File: config.mk
export PLATFORM = ihp-sg13g2
export DESIGN_NAME = des_round_engine
export DESIGN_NICKNAME = d
export VERILOG_FILES = /design/src/rtl/des_round_engine.sv
export SDC_FILE = /design/constraint.sdc
export NUM_CORES = 1
export LEC_CHECK = 0
export BUFFER_PORTS_ARGS = -buffer_cell sg13g2_buf_2
export CORE_ASPECT_RATIO = 1.2
export CORE_MARGIN = 20
export CORE_UTILIZATION = 50
export CTS_BUF_LIST = sg13g2_buf_4
export DETAILED_ROUTE_END_ITERATION = 10
export PLACE_DENSITY = 0.83
export SYNTH_ARGS = -nofsm -noshare
export SYNTH_HDL_FRONTEND = slang
export SYNTH_SLANG_ARGS = --single-unit
File: constraint.sdc
create_clock -name clk -period 1.5 [get_ports clk]
set_input_delay 0.15 -clock clk [delete_from_list [all_inputs] [get_ports clk]]
set_output_delay 0.15 -clock clk [all_outputs]
set_load 0.02 [all_outputs]
File: src/rtl/des_round_engine.sv
// des_round_engine: iterative DES Feistel round engine.
// Holds the L/R halves of one block, exposes R to the external f-function
// (expansion, key XOR, S-boxes, P-box) and folds the returned P-box value
// back in, one round per clock, for 16 rounds. The pre-output block
// {R16, L16} is then offered downstream until it is taken.
//
// Handshakes: a transfer happens on a rising edge where valid and ready are
// both high. in_ready is high only in IDLE and does not depend on in_valid.
// out_valid is high only in DONE, does not depend on out_ready, and once
// raised it stays high with out_block stable until the transfer edge.
module des_round_engine (
    input  logic        clk,
    input  logic        rst,
    input  logic        in_valid,
    output logic        in_ready,
    input  logic [63:0] in_block,
    input  logic        decrypt,
    output logic [31:0] f_r,
    output logic [3:0]  key_sel,
    input  logic [31:0] f_p,
    output logic        out_valid,
    input  logic        out_ready,
    output logic [63:0] out_block,
    output logic        busy,
    output logic [1:0]  dbg_state
);

    typedef enum logic [1:0] {
        S_IDLE  = 2'd0,
        S_ROUND = 2'd1,
        S_DONE  = 2'd2
    } state_t;

    state_t      r_state;
    state_t      w_next_state;
    logic [31:0] r_l;
    logic [31:0] r_r;
    logic [3:0]  r_cnt;
    logic        r_dec;
    logic        w_load;
    logic        w_round;

    // State register; reset returns the engine to IDLE and drops any block.
    always_ff @(posedge clk) begin
        if (rst) begin
            r_state <= S_IDLE;
        end else begin
            r_state <= w_next_state;
        end
    end

    // Next-state and handshake/control outputs, decoded from the current state.
    always_comb begin
        w_next_state = r_state;
        in_ready     = 1'b0;
        busy         = 1'b0;
        out_valid    = 1'b0;
        key_sel      = 4'd0;
        w_load       = 1'b0;
        w_round      = 1'b0;
        case (r_state)
            S_IDLE: begin
                in_ready = 1'b1;
                if (in_valid) begin
                    w_load       = 1'b1;
                    w_next_state = S_ROUND;
                end
            end
            S_ROUND: begin
                busy    = 1'b1;
                w_round = 1'b1;
                // Decryption walks the same subkeys in reverse order.
                key_sel = r_dec ? (4'd15 - r_cnt) : r_cnt;
                // cnt == 15 is the 16th and final round.
                if (r_cnt == 4'd15) begin
                    w_next_state = S_DONE;
                end
            end
            S_DONE: begin
                busy      = 1'b1;
                out_valid = 1'b1;
                if (out_ready) begin
                    w_next_state = S_IDLE;
                end
            end
            default: begin
                w_next_state = S_IDLE;
            end
        endcase
    end

    // Block datapath: load on accept, one Feistel round per ROUND cycle,
    // hold otherwise (the result stays in L/R after the output handshake).
    always_ff @(posedge clk) begin
        if (rst) begin
            r_l   <= 32'd0;
            r_r   <= 32'd0;
            r_cnt <= 4'd0;
            r_dec <= 1'b0;
        end else if (w_load) begin
            r_l   <= in_block[63:32];
            r_r   <= in_block[31:0];
            r_cnt <= 4'd0;
            r_dec <= decrypt;
        end else if (w_round) begin
            r_l   <= r_r;
            r_r   <= r_l ^ f_p;
            r_cnt <= r_cnt + 4'd1;
        end
    end

    // The final DES round is not followed by a swap, so the halves are
    // exchanged here on the way out.
    assign out_block = {r_r, r_l};
    assign f_r       = r_r;
    assign dbg_state = r_state;

endmodule

File: ihp-sg13g2_excerpts/config.mk
# Some lines of ihp-sg13g2/config.mk
# A value set with ?= is a default, which the design's own settings replace.
export DONT_USE_CELLS += \
sg13g2_lgcp_1 \
sg13g2_sighold \
sg13g2_slgcp_1 \
sg13g2_dfrbp_2
export IO_PLACER_V ?= Metal2
export IO_PLACER_H ?= Metal3
export MIN_ROUTING_LAYER    ?= Metal2
export MAX_ROUTING_LAYER    ?= Metal5
File: ihp-sg13g2_excerpts/tech.lef
# Some lines of ihp-sg13g2/lef/sg13g2_tech.lef
LAYER Metal1
  TYPE ROUTING ;
  DIRECTION HORIZONTAL ;
  PITCH 0.42 ;
  WIDTH 0.16 ;
END Metal1
LAYER Metal2
  TYPE ROUTING ;
  DIRECTION VERTICAL ;
  PITCH 0.48 ;
  WIDTH 0.20 ;
END Metal2
LAYER Metal3
  TYPE ROUTING ;
  DIRECTION HORIZONTAL ;
  PITCH 0.42 ;
  WIDTH 0.20 ;
END Metal3
LAYER Metal4
  TYPE ROUTING ;
  DIRECTION VERTICAL ;
  PITCH 0.48 ;
  WIDTH 0.20 ;
END Metal4
LAYER Metal5
  TYPE ROUTING ;
  DIRECTION HORIZONTAL ;
  PITCH 0.42 ;
  WIDTH 0.20 ;
END Metal5
# Some lines of ihp-sg13g2/lef/sg13g2_stdcell.lef
SITE CoreSite
  CLASS CORE ;
  SIZE 0.48 BY 3.78 ;
END CoreSite
File: ihp-sg13g2_excerpts/setRC.tcl
# Some lines of ihp-sg13g2/setRC.tcl
# kohm/um and pF/um, for estimates until the routed wires are extracted.
set_layer_rc -layer Metal2 -resistance 2.53519E-03 -capacitance 1.69121E-04
set_layer_rc -layer Metal3 -resistance 1.54329E-03 -capacitance 1.82832E-04
set_layer_rc -layer Metal4 -resistance 6.31424E-04 -capacitance 1.66454E-04
set_layer_rc -layer Metal5 -resistance 6.84051E-04 -capacitance 8.57431E-05
set_wire_rc -signal -resistance 2.07259E-03 -capacitance 1.73072E-04
set_wire_rc -clock -resistance 2.48603E-03 -capacitance 1.44812E-04
File: ihp-sg13g2_excerpts/cells.lib
/* Parts of the Liberty data used for synthesis and timing (excerpt, values as in the source).
   Cells: for some kinds of gate, the type with the most total area after synthesis of the first
   run. It also covers part of the worst setup path after layout of the first run. Some of that
   path's arcs have their delay table, in full. The other tables are samples, cut to their first
   index points. Other cells, attributes and tables are omitted. */
/* ihp-sg13g2/lib/sg13g2_stdcell_typ_1p20V_25C.lib */
library (sg13g2_stdcell_typ_1p20V_25C) {
  delay_model : table_lookup;
  capacitive_load_unit (1,pf);
  leakage_power_unit : "1pW";
  time_unit : "1ns";
  voltage_unit : "1V";
  input_threshold_pct_fall : 50;
  input_threshold_pct_rise : 50;
  nom_temperature : 25;
  nom_voltage : 1.2;
  output_threshold_pct_fall : 50;
  output_threshold_pct_rise : 50;
  slew_lower_threshold_pct_fall : 20;
  slew_lower_threshold_pct_rise : 20;
  slew_upper_threshold_pct_fall : 80;
  slew_upper_threshold_pct_rise : 80;
  operating_conditions (sg13g2_stdcell_typ_1p20V_25C) {
    process : 1;
    temperature : 25;
    voltage : 1.2;
  }
  lu_table_template (TIMING_DELAY_7x7ds1) {
    variable_1 : input_net_transition;
    variable_2 : total_output_net_capacitance;
  }
  power_lut_template (passive_POWER_7x1ds1) {
    variable_1 : input_transition_time;
  }
  cell (sg13g2_a221oi_1) {
    area : 14.5152;
    cell_leakage_power : 157.856;
    pin (Y) {
      direction : "output";
      function : "!((A1*A2)+(B1*B2)+C1)";
      max_capacitance : 0.3;
    }
    pin (A1) {
      direction : "input";
      capacitance : 0.00296655;
    }
    pin (A2) {
      direction : "input";
      capacitance : 0.00300247;
    }
    pin (B1) {
      direction : "input";
      capacitance : 0.00292453;
    }
    pin (B2) {
      direction : "input";
      capacitance : 0.00302059;
    }
    pin (C1) {
      direction : "input";
      capacitance : 0.0028559;
    }
  }
  cell (sg13g2_buf_1) {
    area : 7.2576;
    cell_leakage_power : 110.317;
    pin (X) {
      direction : "output";
      function : "A";
      max_capacitance : 0.3;
      timing () {
        related_pin : "A";
        timing_sense : positive_unate;
        timing_type : combinational;
        cell_rise (TIMING_DELAY_7x7ds1) {
          index_1 ("0.0186, 0.0966, 0.174, 0.3294, 0.6408, 1.263, 2.5074");
          index_2 ("0.001, 0.0234, 0.039, 0.0648, 0.108, 0.18, 0.3");
          values ( \
            "0.0497009, 0.115315, 0.158891, 0.230819, 0.350969, 0.551218, 0.884669", \
            "0.0829743, 0.149228, 0.192875, 0.26469, 0.385024, 0.585176, 0.91895", \
            "0.103788, 0.170779, 0.214343, 0.286279, 0.406452, 0.606907, 0.940268", \
            "0.132908, 0.202704, 0.246186, 0.317797, 0.437829, 0.63809, 0.971759", \
            "0.172056, 0.249008, 0.292117, 0.363637, 0.483223, 0.683356, 1.01661", \
            "0.224761, 0.315172, 0.358203, 0.429152, 0.5489, 0.747993, 1.08054", \
            "0.295565, 0.406667, 0.45348, 0.525325, 0.64542, 0.845755, 1.1786" \
          );
        }
      }
    }
    pin (A) {
      direction : "input";
      capacitance : 0.00226339;
    }
  }
  cell (sg13g2_dfrbpq_1) {
    area : 48.9888;
    cell_leakage_power : 510.516;
    pin (Q) {
      direction : "output";
      function : "IQ";
      max_capacitance : 0.3;
    }
    pin (CLK) {
      direction : "input";
      capacitance : 0.00276968;
      internal_power () {
        rise_power (passive_POWER_7x1ds1) {
          index_1 ("0.0186, 0.0966");
          values ( \
            "0.0110468, 0.0106605" \
          );
        }
      }
    }
    pin (D) {
      direction : "input";
      capacitance : 0.00141962;
    }
    pin (RESET_B) {
      direction : "input";
      capacitance : 0.00508666;
    }
    ff (IQ,IQN) {
      clear : "RESET_B'";
      clocked_on : "CLK";
      next_state : "D";
    }
  }
  cell (sg13g2_inv_1) {
    area : 5.4432;
    cell_leakage_power : 63.0032;
    pin (Y) {
      direction : "output";
      function : "!(A)";
      max_capacitance : 0.3;
    }
    pin (A) {
      direction : "input";
      capacitance : 0.00286745;
    }
  }
  cell (sg13g2_or2_1) {
    area : 9.072;
    pin (X) {
      direction : "output";
      function : "(A+B)";
      max_capacitance : 0.3;
      timing () {
        related_pin : "A";
        timing_sense : positive_unate;
        timing_type : combinational;
        cell_rise (TIMING_DELAY_7x7ds1) {
          index_1 ("0.0186, 0.0966, 0.174, 0.3294, 0.6408, 1.263, 2.5074");
          index_2 ("0.001, 0.0234, 0.039, 0.0648, 0.108, 0.18, 0.3");
          values ( \
            "0.0563667, 0.122341, 0.165774, 0.237463, 0.357008, 0.555979, 0.887581", \
            "0.0935304, 0.160028, 0.203514, 0.275138, 0.394738, 0.594669, 0.925671", \
            "0.117497, 0.184864, 0.228309, 0.299867, 0.419418, 0.618627, 0.95038", \
            "0.152188, 0.221451, 0.264793, 0.336617, 0.45612, 0.655116, 0.987167", \
            "0.198737, 0.275622, 0.318411, 0.389313, 0.508599, 0.707384, 1.03908", \
            "0.261431, 0.350174, 0.393657, 0.464476, 0.583084, 0.781821, 1.1128", \
            "0.339497, 0.449747, 0.495955, 0.566761, 0.686559, 0.884863, 1.21571" \
          );
        }
      }
    }
    pin (A) {
      direction : "input";
      capacitance : 0.00246875;
    }
    pin (B) {
      direction : "input";
      capacitance : 0.00229712;
    }
  }
  cell (sg13g2_xnor2_1) {
    area : 14.5152;
    cell_leakage_power : 194.767;
    pin (Y) {
      direction : "output";
      function : "!(A^B)";
      max_capacitance : 0.3;
    }
    pin (A) {
      direction : "input";
      capacitance : 0.00562179;
    }
    pin (B) {
      direction : "input";
      capacitance : 0.00508831;
    }
  }
}
* The excerpt's cells in the synthesized netlist of the first run
Instances and area:
- dfrbpq_1 | count 71, total area 3478.2 um^2
- a221oi_1 | count 65, total area 943.5 um^2
- xnor2_1 | count 36, total area 522.5 um^2
- inv_1 | count 65, total area 353.8 um^2
- buf_1 | count 47, total area 341.1 um^2
- or2_1 | count 2, total area 18.1 um^2
- other types (21) | count 197, total area 2106.5 um^2
- total | count 483, total area 7763.8 um^2

* Slew, load and delay along the final worst setup path of the first run
With extracted wires. A load is pins plus wire; the timer also models wire resistance, so a delay can differ from the table's value at that load.
Start of the path: path kind register to output, clock arrival at the launching flip-flop 0.2764 ns
Arcs:
- dfrbpq_1 | pins CLK->Q, transitions rise->rise, input wire delay 0.0000 ns, input slew 0.0418 ns, output load 0.0178 pF, arc delay 0.2162 ns, output arrival 0.4926 ns
- buf_1 | pins A->X, transitions rise->rise, input wire delay 0.0003 ns, input slew 0.0799 ns, output load 0.0353 pF, arc delay 0.1751 ns, output arrival 0.6680 ns
- nor2b_1 | pins B_N->Y, transitions rise->rise, input wire delay 0.0000 ns, input slew 0.1491 ns, output load 0.0058 pF, arc delay 0.1482 ns, output arrival 0.8162 ns
- buf_2 | pins A->X, transitions rise->rise, input wire delay 0.0000 ns, input slew 0.0713 ns, output load 0.0334 pF, arc delay 0.1311 ns, output arrival 0.9474 ns
- or2_1 | pins A->X, transitions rise->rise, input wire delay 0.0002 ns, input slew 0.0778 ns, output load 0.0068 pF, arc delay 0.1019 ns, output arrival 1.0495 ns
- buf_2 | pins A->X, transitions rise->rise, input wire delay 0.0001 ns, input slew 0.0402 ns, output load 0.0248 pF, arc delay 0.1029 ns, output arrival 1.1525 ns
End of the path: data arrival time 1.1528 ns, required time 1.3500 ns, slack 0.1972 ns

==> flow_summary.toml, run 1 <==
[detailed_routing]
wl_um = 20940
antenna_left = 0
drc = 0
wl_per_cell_um = 27.13
vias_per_cell = 5.517
drt_iter0_drc = 219
num_vias = 4259
dr.pass1.iters = 5

[worst_setup_path]
rr_worst_depth = 6
crit_start = "dbg_state[0]"
arrival_ps = 1150
crit_end = "busy"
cp-start-kind = "flop"
worstSetupPathType = "flop to output port"
cp-end-kind = "output port"
r2r_start = "dbg_state[1]"
reg2reg_setup_slack_ps = 270
worst-path-max-fanout = 8
r2r_end = "r_l[1]"
required_ps = 1350

[die]
core_area_mm2 = 0.01499
initial_utilization = 0.5180
dieHeight_um = 176.5
tap_cells = 0
pin_count = 206
die_area_mm2 = 0.02714
rows = 35
die_w_um = 153.8

[yosys]
synth_comb_area_leader = "compound AO/OA/AOI/OAI gates"
synth_compound_area_frac = 0.2253
synth_top_area_frac = 0.4480
yosysTopAreaCell = "dfrbpq_1"
synth_simple_gate_area_share = 0.1082
synth_xor_area_frac = 0.06731
synth_mux_area_frac = 0.002337
synth_area_leaders = "dfrbpq_1 (45%), a221oi_1 (12%), xnor2_1 (6.7%), a21o_1 (5.6%), inv_1 (4.6%)"
synth_commonest_cells = "dfrbpq_1 (71), a221oi_1 (65), inv_1 (65), buf_1 (47), nor2b_1 (37)"
yosysWarnings = 1
yosysSeqAreaShare = 0.4480
synth_most_common_cell = "dfrbpq_1"
syn_inst = 483
synthFlopType = "dfrbpq_1"
synth_cell_type_count = 27
synth-seq-cells = 71
netlist_area_mm2 = 0.007764
syn_avg_cell_area_um2 = 16.07

[sta]
rsz0062_at_grt = "false"
fmax_ghz = 0.7676
skew_ps = 6.796
hold_violations = 0
worst_pin_slew_ps = 407.5
max_slew_margin = 0.8375
post-route-period-util = 0.8685
setup_tns_ps = 0
finalMaxSlewViolations = 0
min_period_ps = 1303
finalSetupViolations = 0
drv_fanout = 1

[finish]
nets = 866
area_growth_pct = 30.38
final.fill_count = 793
num_antenna_cells = 0
post-route-util = 0.6754
drive_gt1_frac = 0.2979

[power]
power_frac_comb = 0.192
p_leak_uw = 0.3541
power_frac_clock = 0.193
p_per_area_mw_per_mm2 = 458.5
ir_drop_mv = 7.447
p_sw_uw = 1064
switching_share = 0.2293
internal_power_uw = 3576
seqPwrFrac = 0.616

[global_routing]
antenna_found_initial = 0
grt_pass1_wl_um = 31190
grt_usage = 0.1026
grt_max_degree = 17
first_global_vias = 4320
grt_overflow = 0

[placed_design]
place_congestion = 0.6132
port_buffers = 205
hpwl_um = 17400

[cts]
cts_hold_buf = 0
cts_num_sinks = 71
cts_max_path_buffers = 2
cts_htree_levels = 4
cts_tree = "built"
cts_buffers = 17
clk_latency_ps = 280
cts_root_buffer = "buf_4"
cts_setup_buffers = 0
cts.repair.resized = 0
path_clk_slew_ps = 40

[run_status]
violations = "fanout limit"
run_status = "complete, but fails checks"

[run]
cap_violations = 0

[hold_path]
hold_path.class = "input pin to flop"
whs_path_depth = 3
[per-layer routing]
metal / wire length (µm) / GRT usage / part of all wire / up-vias
Metal4: 913 / 0.001186 / 0.044 / 0
Metal1: - / - / - / 2171
Metal5: 0 / 0 / 0 / -
Metal2: 10670 / 0.2647 / 0.51 / 1926
Metal3: 9359 / 0.1578 / 0.45 / 162
[critical path, stage by stage, from the launching register on]
cell and delay [ps]:
dfrbpq_1 220, buf_1 180, nor2b_1 150, buf_2 130
or2_1 100, buf_2 100
[worst min path at each step]
stage,start,to,slack (ps)
detailed placement,r_l[11],r_l[11],320
floorplan,decrypt,r_dec,260
global route,decrypt,r_dec,30
finish,decrypt,r_dec,50
CTS,decrypt,r_dec,40
global placement,f_r[31],f_r[31],310
[per-stage QoR]
stage          worst slack, ps  power (µW)  hold slack, ps  instances  area, µm²
3_3_place_gp             351.6        3743           306.8        746       9825
2_1_floorplan            557.4        3419           259.3        553       8272
4_1_cts                  125.7        4660           38.14        772      10120
6_report                 197.2        4641           51.37        772      10120
5_1_grt                  68.72        4819           31.88        772      10120
3_5_place_dp             300.6        3769           317.3        746       9825
[registers in the layout, indices dropped and copies added, names as in the netlist]
register	flops
r_l	32
f_r	32
r_cnt	4
dbg_state	2
r_dec	1
[placed cells by master (no fill, tap or decap)]
cell type,Yosys,final
a21o_1,34,34
inv_4,1,1
or2_1,2,2
nor2b_1,37,37
nand4_1,1,1
a22oi_1,1,1
nand2_1,1,1
o21ai_1,35,35
mux2_1,1,1
and3_1,2,2
nand3b_1,1,1
a21oi_1,5,5
dfrbpq_1,71,71
buf_1,47,59
xnor2_1,36,36
nor2_1,7,7
nor3_1,1,1
nand2b_1,36,36
nand2b_2,1,1
nand2_2,1,1
tiehi,1,71
a221oi_1,65,65
buf_4,9,18
inv_1,65,74
nand3_1,2,2
buf_2,11,209
[cell families after synthesis]
family                    count (synthesis)
DFF                                      71
AOI/OAI and AO/OA                       140
buffers and inverters                   142
xor gates and xnor gates                 36
and+or+nand+nor                          92
other                                     1
muxes                                     1
[cell type report]
| class | instances | area, µm² | share of cell area |
|---|---|---|---|
| Sequential cell | 71 | 3478 | 0.3436 |
| Multi-Input combinational cell | 269 | 3130 | 0.3092 |
| Timing Repair Buffer | 269 | 2339 | 0.2310 |
| Tie cell | 71 | 515.3 | 0.05091 |
| Inverter | 66 | 364.7 | 0.03603 |
| Clock buffer | 17 | 246.8 | 0.02438 |
| Clock inverter | 9 | 48.99 | 0.004840 |
[power by group through the flow]
stage                     Sequential, µW  Combinational (µW)  Clock (µW)
after floorplan                     2940                 478           0
after global routing                2870                 961         986
after detailed placement            2890                 883           0
final                               2860                 890         894
after CTS                           2860                 888         916
after global placement              2880                 868           0
(Power assumes the default switching activity.)
==> inputs of run 2 (changes only) <==
--- a/config.mk
+++ b/config.mk
@@ -5,13 +5,13 @@
 export SDC_FILE = /design/constraint.sdc
 export NUM_CORES = 1
 export LEC_CHECK = 0
-export BUFFER_PORTS_ARGS = -buffer_cell sg13g2_buf_2
 export CORE_ASPECT_RATIO = 1.2
 export CORE_MARGIN = 20
 export CORE_UTILIZATION = 50
 export CTS_BUF_LIST = sg13g2_buf_4
 export DETAILED_ROUTE_END_ITERATION = 10
-export PLACE_DENSITY = 0.83
+export DONT_BUFFER_PORTS = 1
+export PLACE_DENSITY = 0.67
 export SYNTH_ARGS = -nofsm -noshare
 export SYNTH_HDL_FRONTEND = slang
 export SYNTH_SLANG_ARGS = --single-unit
==> run 2 against run 1 <==
Against the previous run:
- the flow still finishes with violations (fanout limit)
- final cell count fell by 25%
- critical path depth did not move
- non-clock buffer count is 196 lower
- worst hold slack got worse by 49 ps
- register-to-register slack got worse by 110 ps
- sequential power increased by 6%
- sequential share of layout area grew 6.3 points
- wire length down 7.1%
- maximum frequency decreased by 3.0%
- die area unchanged
==> flow_summary.toml, run 2 (synthesis gave the netlist of run 1 again) <==
[worst_setup_path]
worstSetupPathType = "flop to flop"
arrival_ps = 1510
crit_chain = "or2_1, nand2_2, buf_1, a221oi_1, dlygate4sd3_1"
required_ps = 1670
slowest_delay_ps = 400
cp-end-kind = "flop"
cp-start-kind = "flop"
worst-path-max-fanout = 8
cp_slowest_cell = "dlygate4sd3_1"

[detailed_routing]
antenna_left = 0
vias_per_cell = 6.278
drt_iter0_drc = 190
num_vias = 3616
dr.pass1.iters = 4
wl_um = 19450
drc = 0
wl_per_cell_um = 33.77

[power]
ir_drop_mv = 4.026
p_sw_uw = 998.5
p_leak_uw = 0.4410
switching_share = 0.2258
internal_power_uw = 3424
seqPwrFrac = 0.683
power_frac_comb = 0.112
p_per_area_mw_per_mm2 = 516.4
power_frac_clock = 0.206

[sta]
skew_ps = 5.799
setup_tns_ps = 0
fin_hold_ws_ps = 2.772
max_slew_margin = 0.8875
rsz0062_at_grt = "false"
finalMaxSlewViolations = 0
drv_fanout = 1
worst_pin_slew_ps = 282.0
min_period_ps = 1343
fmax_ghz = 0.7447
finalSetupViolations = 0
hold_violations = 0
post-route-period-util = 0.8953

[finish]
drive_gt1_frac = 0.05382
area_growth_pct = 10.31
layout_common_cells = "inv_1 (74), tiehi (71), dfrbpq_1 (70), a221oi_1 (65), buf_1 (41)"
ff_latch_area_mm2 = 0.003480
nets = 670
final.fill_count = 822
layout_commonest_cell = "inv_1"
num_antenna_cells = 0
multi_input_area_mm2 = 0.003133
post-route-util = 0.5714

[die]
pin_count = 206
dieHeight_um = 176.5
initial_utilization = 0.5180
core_area_mm2 = 0.01499
die_area_mm2 = 0.02714
rows = 35
tap_cells = 0
die_w_um = 153.8

[global_routing]
grt_usage = 0.09333
antenna_found_initial = 0
grt_max_degree = 44
grt_pass1_wl_um = 27360
first_global_vias = 3442
grt_overflow = 0

[cts]
cts_max_path_buffers = 2
path_clk_slew_ps = 50
clk_latency_ps = 290
cts_buffers = 17
cts_htree_levels = 4
cts_tree = "built"
cts_num_sinks = 71
cts_root_buffer = "buf_4"

[run]
cap_violations = 0

[placed_design]
port_buffers = 0
hpwl_um = 13970
place_congestion = 0.5590

[run_status]
run_status = "complete, but fails checks"
violations = "fanout limit"

[hold_path]
hold_path.class = "input pin to flop"
==> run 2: changes by cell type in the layout (fill, tap and decap cells not counted), sizes merged <==
cell         delta
buf           -219
dlygate4sd3    +23
==> run 2: power groups by stage <==
stage          clock [µW]  sequential [µW]  combinational (µW)
2_1_floorplan           0             2940                 478
3_3_place_gp            0             3050                 404
3_5_place_dp            0             3060                 418
4_1_cts               928             3030                 471
5_1_grt               998             3040                 545
6_report              910             3020                 493
==> run 2: per-layer routing <==
layer   routed length (µm)  global-route usage  share of wire
Metal5                  42                   0         0.0022
Metal4                 631           0.0003390          0.032
Metal3                8584              0.1436           0.44
Metal2               10190              0.2415           0.52
==> run 2: area by class of cell <==
cell class	instances	share of cell area
repair buffers	73	0.09047
multi-input cells	269	0.3659
flip-flops and latches	71	0.4064
clock buffers	17	0.02881
inverters	66	0.04258
tie cells	71	0.06017
clock inverters	9	0.005720
==> run 2: per-stage QoR <==
step,instances,power [µW],setup WS (ps),instance area [µm²]
CTS,559,4425,55.48,8372
global route,576,4583,56.18,8564
finish,576,4423,157.1,8564
detailed placement,517,3473,207.8,7813
floorplan,553,3419,557.4,8272
global placement,517,3456,323.8,7813
==> run 2: critical path, delay by kind of cell (launching register included) <==
kind | cells | cell delay (ps)
AO/OA/AOI/OAI | 1 | 160
buffers and inverters | 2 | 560
flip-flops | 1 | 240
AND/OR/NAND/NOR | 2 | 260
==> run 2: final timing paths <==
kind | from | cells past startpoint | endpoint | slack (ps)
max | dbg_state[0] | 5 | f_r[30] | 160
min | in_valid | 2 | r_dec | 3
max reg2reg | dbg_state[0] | 5 | f_r[30] | 160
min reg2reg | r_cnt[3] | 2 | dbg_state[1] | 360
==> run 2: timing repair <==
item	CTS	global route
hold buffers	16	7
resized for setup	1	2
pin swaps	0	0
endpoints found under the setup margin	4	5
hold endpoints to repair	50	7
setup buffers	0	0
==> inputs of run 3 (changes only) <==
--- a/config.mk
+++ b/config.mk
@@ -6,7 +6,7 @@
 export NUM_CORES = 1
 export LEC_CHECK = 0
 export CORE_ASPECT_RATIO = 1.2
-export CORE_MARGIN = 20
+export CORE_MARGIN = 22
 export CORE_UTILIZATION = 50
 export CTS_BUF_LIST = sg13g2_buf_4
 export DETAILED_ROUTE_END_ITERATION = 10
==> run 3 against run 2 <==
Against the previous run:
- the run still ends with fanout limit unresolved
- first-iteration DRC count increased by 3.7%
- flip-flop and latch count unchanged
- critical path type unchanged
- critical endpoint is now f_r[29]
- cell area decreased by 0.15%
==> flow_summary.toml, run 3 (synthesis gave the netlist of run 1 again) <==
[run_status]
run_status = "complete, but fails checks"
violations = "fanout limit"

[die]
die_area_mm2 = 0.02847
die_w_um = 157.8
core_area_mm2 = 0.01499
initial_utilization = 0.5180
rows = 35
dieHeight_um = 180.5
pin_count = 206
tap_cells = 0

[power]
p_leak_uw = 0.4382
power_uw = 4407
power_frac_comb = 0.112
seqPwrFrac = 0.686
ir_drop_mv = 5.430
internal_power_uw = 3421
p_sw_uw = 985.6
power_frac_clock = 0.203
p_per_area_mw_per_mm2 = 515.4
switching_share = 0.2236

[global_routing]
grt_max_degree = 42
grt_pass1_wl_um = 27960
grt_usage = 0.09036
antenna_found_initial = 0
grt_overflow = 0
first_global_vias = 3587

[worst_setup_path]
path_delay_family = "buffers and inverters"
worst-path-max-fanout = 8
crit_start = "dbg_state[1]"
r2r_start = "dbg_state[1]"
cp-end-kind = "flop"
required_ps = 1670
cp.depth = 6
crit_chain = "nor2_1, buf_1, buf_2, a21o_1, a221oi_1, dlygate4sd3_1"
cp-start-kind = "flop"
arrival_ps = 1580
r2r_end = "f_r[29]"
crit_end = "f_r[29]"
worstSetupPathType = "flop to flop"
cp_slowest_cell = "dlygate4sd3_1"
cp.buffers_inverters = 3
reg2reg_setup_slack_ps = 90
rr_worst_depth = 6
slowest_delay_ps = 400

[sta]
fmax_ghz = 0.7090
rsz0062_at_grt = "false"
setup_tns_ps = 0
worst_pin_slew_ps = 309.9
post-route-period-util = 0.9403
min_period_ps = 1410
drv_fanout = 1
hold_violations = 0
max_slew_margin = 0.8764
finalMaxSlewViolations = 0
finalSetupViolations = 0
skew_ps = 5.179

[detailed_routing]
drc = 0
vias_per_cell = 6.198
num_vias = 3570
drt_iter0_drc = 197
wl_per_cell_um = 33.96
wl_um = 19560
antenna_left = 0
dr.pass1.iters = 4

[cts]
cts_buffers = 17
cts_htree_levels = 4
cts_num_sinks = 71
cts_setup_buffers = 0
cts_tree = "built"
clk_latency_ps = 290
path_clk_slew_ps = 40
cts_root_buffer = "buf_4"
cts_max_path_buffers = 2

[run]
cap_violations = 0

[finish]
num_antenna_cells = 0
drive_gt1_frac = 0.04688
layout_commonest_cell = "inv_1"
finalInstanceArea_mm2 = 0.008551
layout_common_cells = "inv_1 (74), dfrbpq_1 (71), tiehi (71), a221oi_1 (65), buf_1 (43)"
nets = 670
area_growth_pct = 10.14
post-route-util = 0.5706
final.fill_count = 837

[placed_design]
place_congestion = 0.5707
place_area_mm2 = 0.007786
port_buffers = 0
hpwl_um = 14300

[hold_path]
hold_path.class = "input pin to flop"
-- run 3: power by group through the flow --
| stage | Clock, µW | Combinational (µW) | Sequential [µW] |
|---|---|---|---|
| after detailed placement | 0 | 415 | 3060 |
| after global placement | 0 | 403 | 3050 |
| final | 893 | 493 | 3020 |
| after CTS | 920 | 466 | 3030 |
| after floorplan | 0 | 478 | 2940 |
| after global routing | 993 | 549 | 3040 |
-- run 3: worst min path at each step --
stage | startpoint | cells after the start | endpoint | slack (ps)
after floorplan | decrypt | 2 | r_dec | 260
after global placement | rst | 1 | r_dec | 230
after detailed placement | rst | 1 | r_l[0] | 240
after CTS | f_p[16] | 2 | f_r[16] | 2
after global routing | f_p[17] | 2 | f_r[17] | 0.7
final | f_p[9] | 2 | f_r[9] | 20
-- run 3: layout make-up --
type | count | area [µm²] | share of cell area
clock buffer | 17 | 246.8 | 0.02886
clock inverter | 9 | 48.99 | 0.005729
inverter | 66 | 364.7 | 0.04265
multi-input combinational | 269 | 3133 | 0.3664
sequential | 71 | 3478 | 0.4067
tie | 71 | 515.3 | 0.06026
timing repair buffer | 73 | 763.9 | 0.08933
-- run 3: routing by layer --
| layer | routed length (µm) | share of wire | up-vias | GRT usage |
|---|---|---|---|---|
| Metal4 | 492 | 0.025 | 0 | 0.0001569 |
| Metal3 | 8922 | 0.46 | 100 | 0.1453 |
| Metal1 | - | - | 1781 | - |
| Metal5 | 0 | 0 | - | 0 |
| Metal2 | 10150 | 0.52 | 1689 | 0.2233 |
-- run 3: per-stage QoR --
step	setup WS, ps	instances	hold WS [ps]
5_1_grt	12.57	576	0.7370
6_report	89.54	576	17.13
2_1_floorplan	557.4	553	259.3
3_3_place_gp	407.8	516	232.6
4_1_cts	17.87	557	1.785
3_5_place_dp	390.9	516	235.4
-- run 3: repair_timing --
item	4_1_cts	5_1_grt
endpoints found under the setup margin	0	2
endpoints found under the hold margin	46	9
hold buffers	15	9
resized for setup	0	2
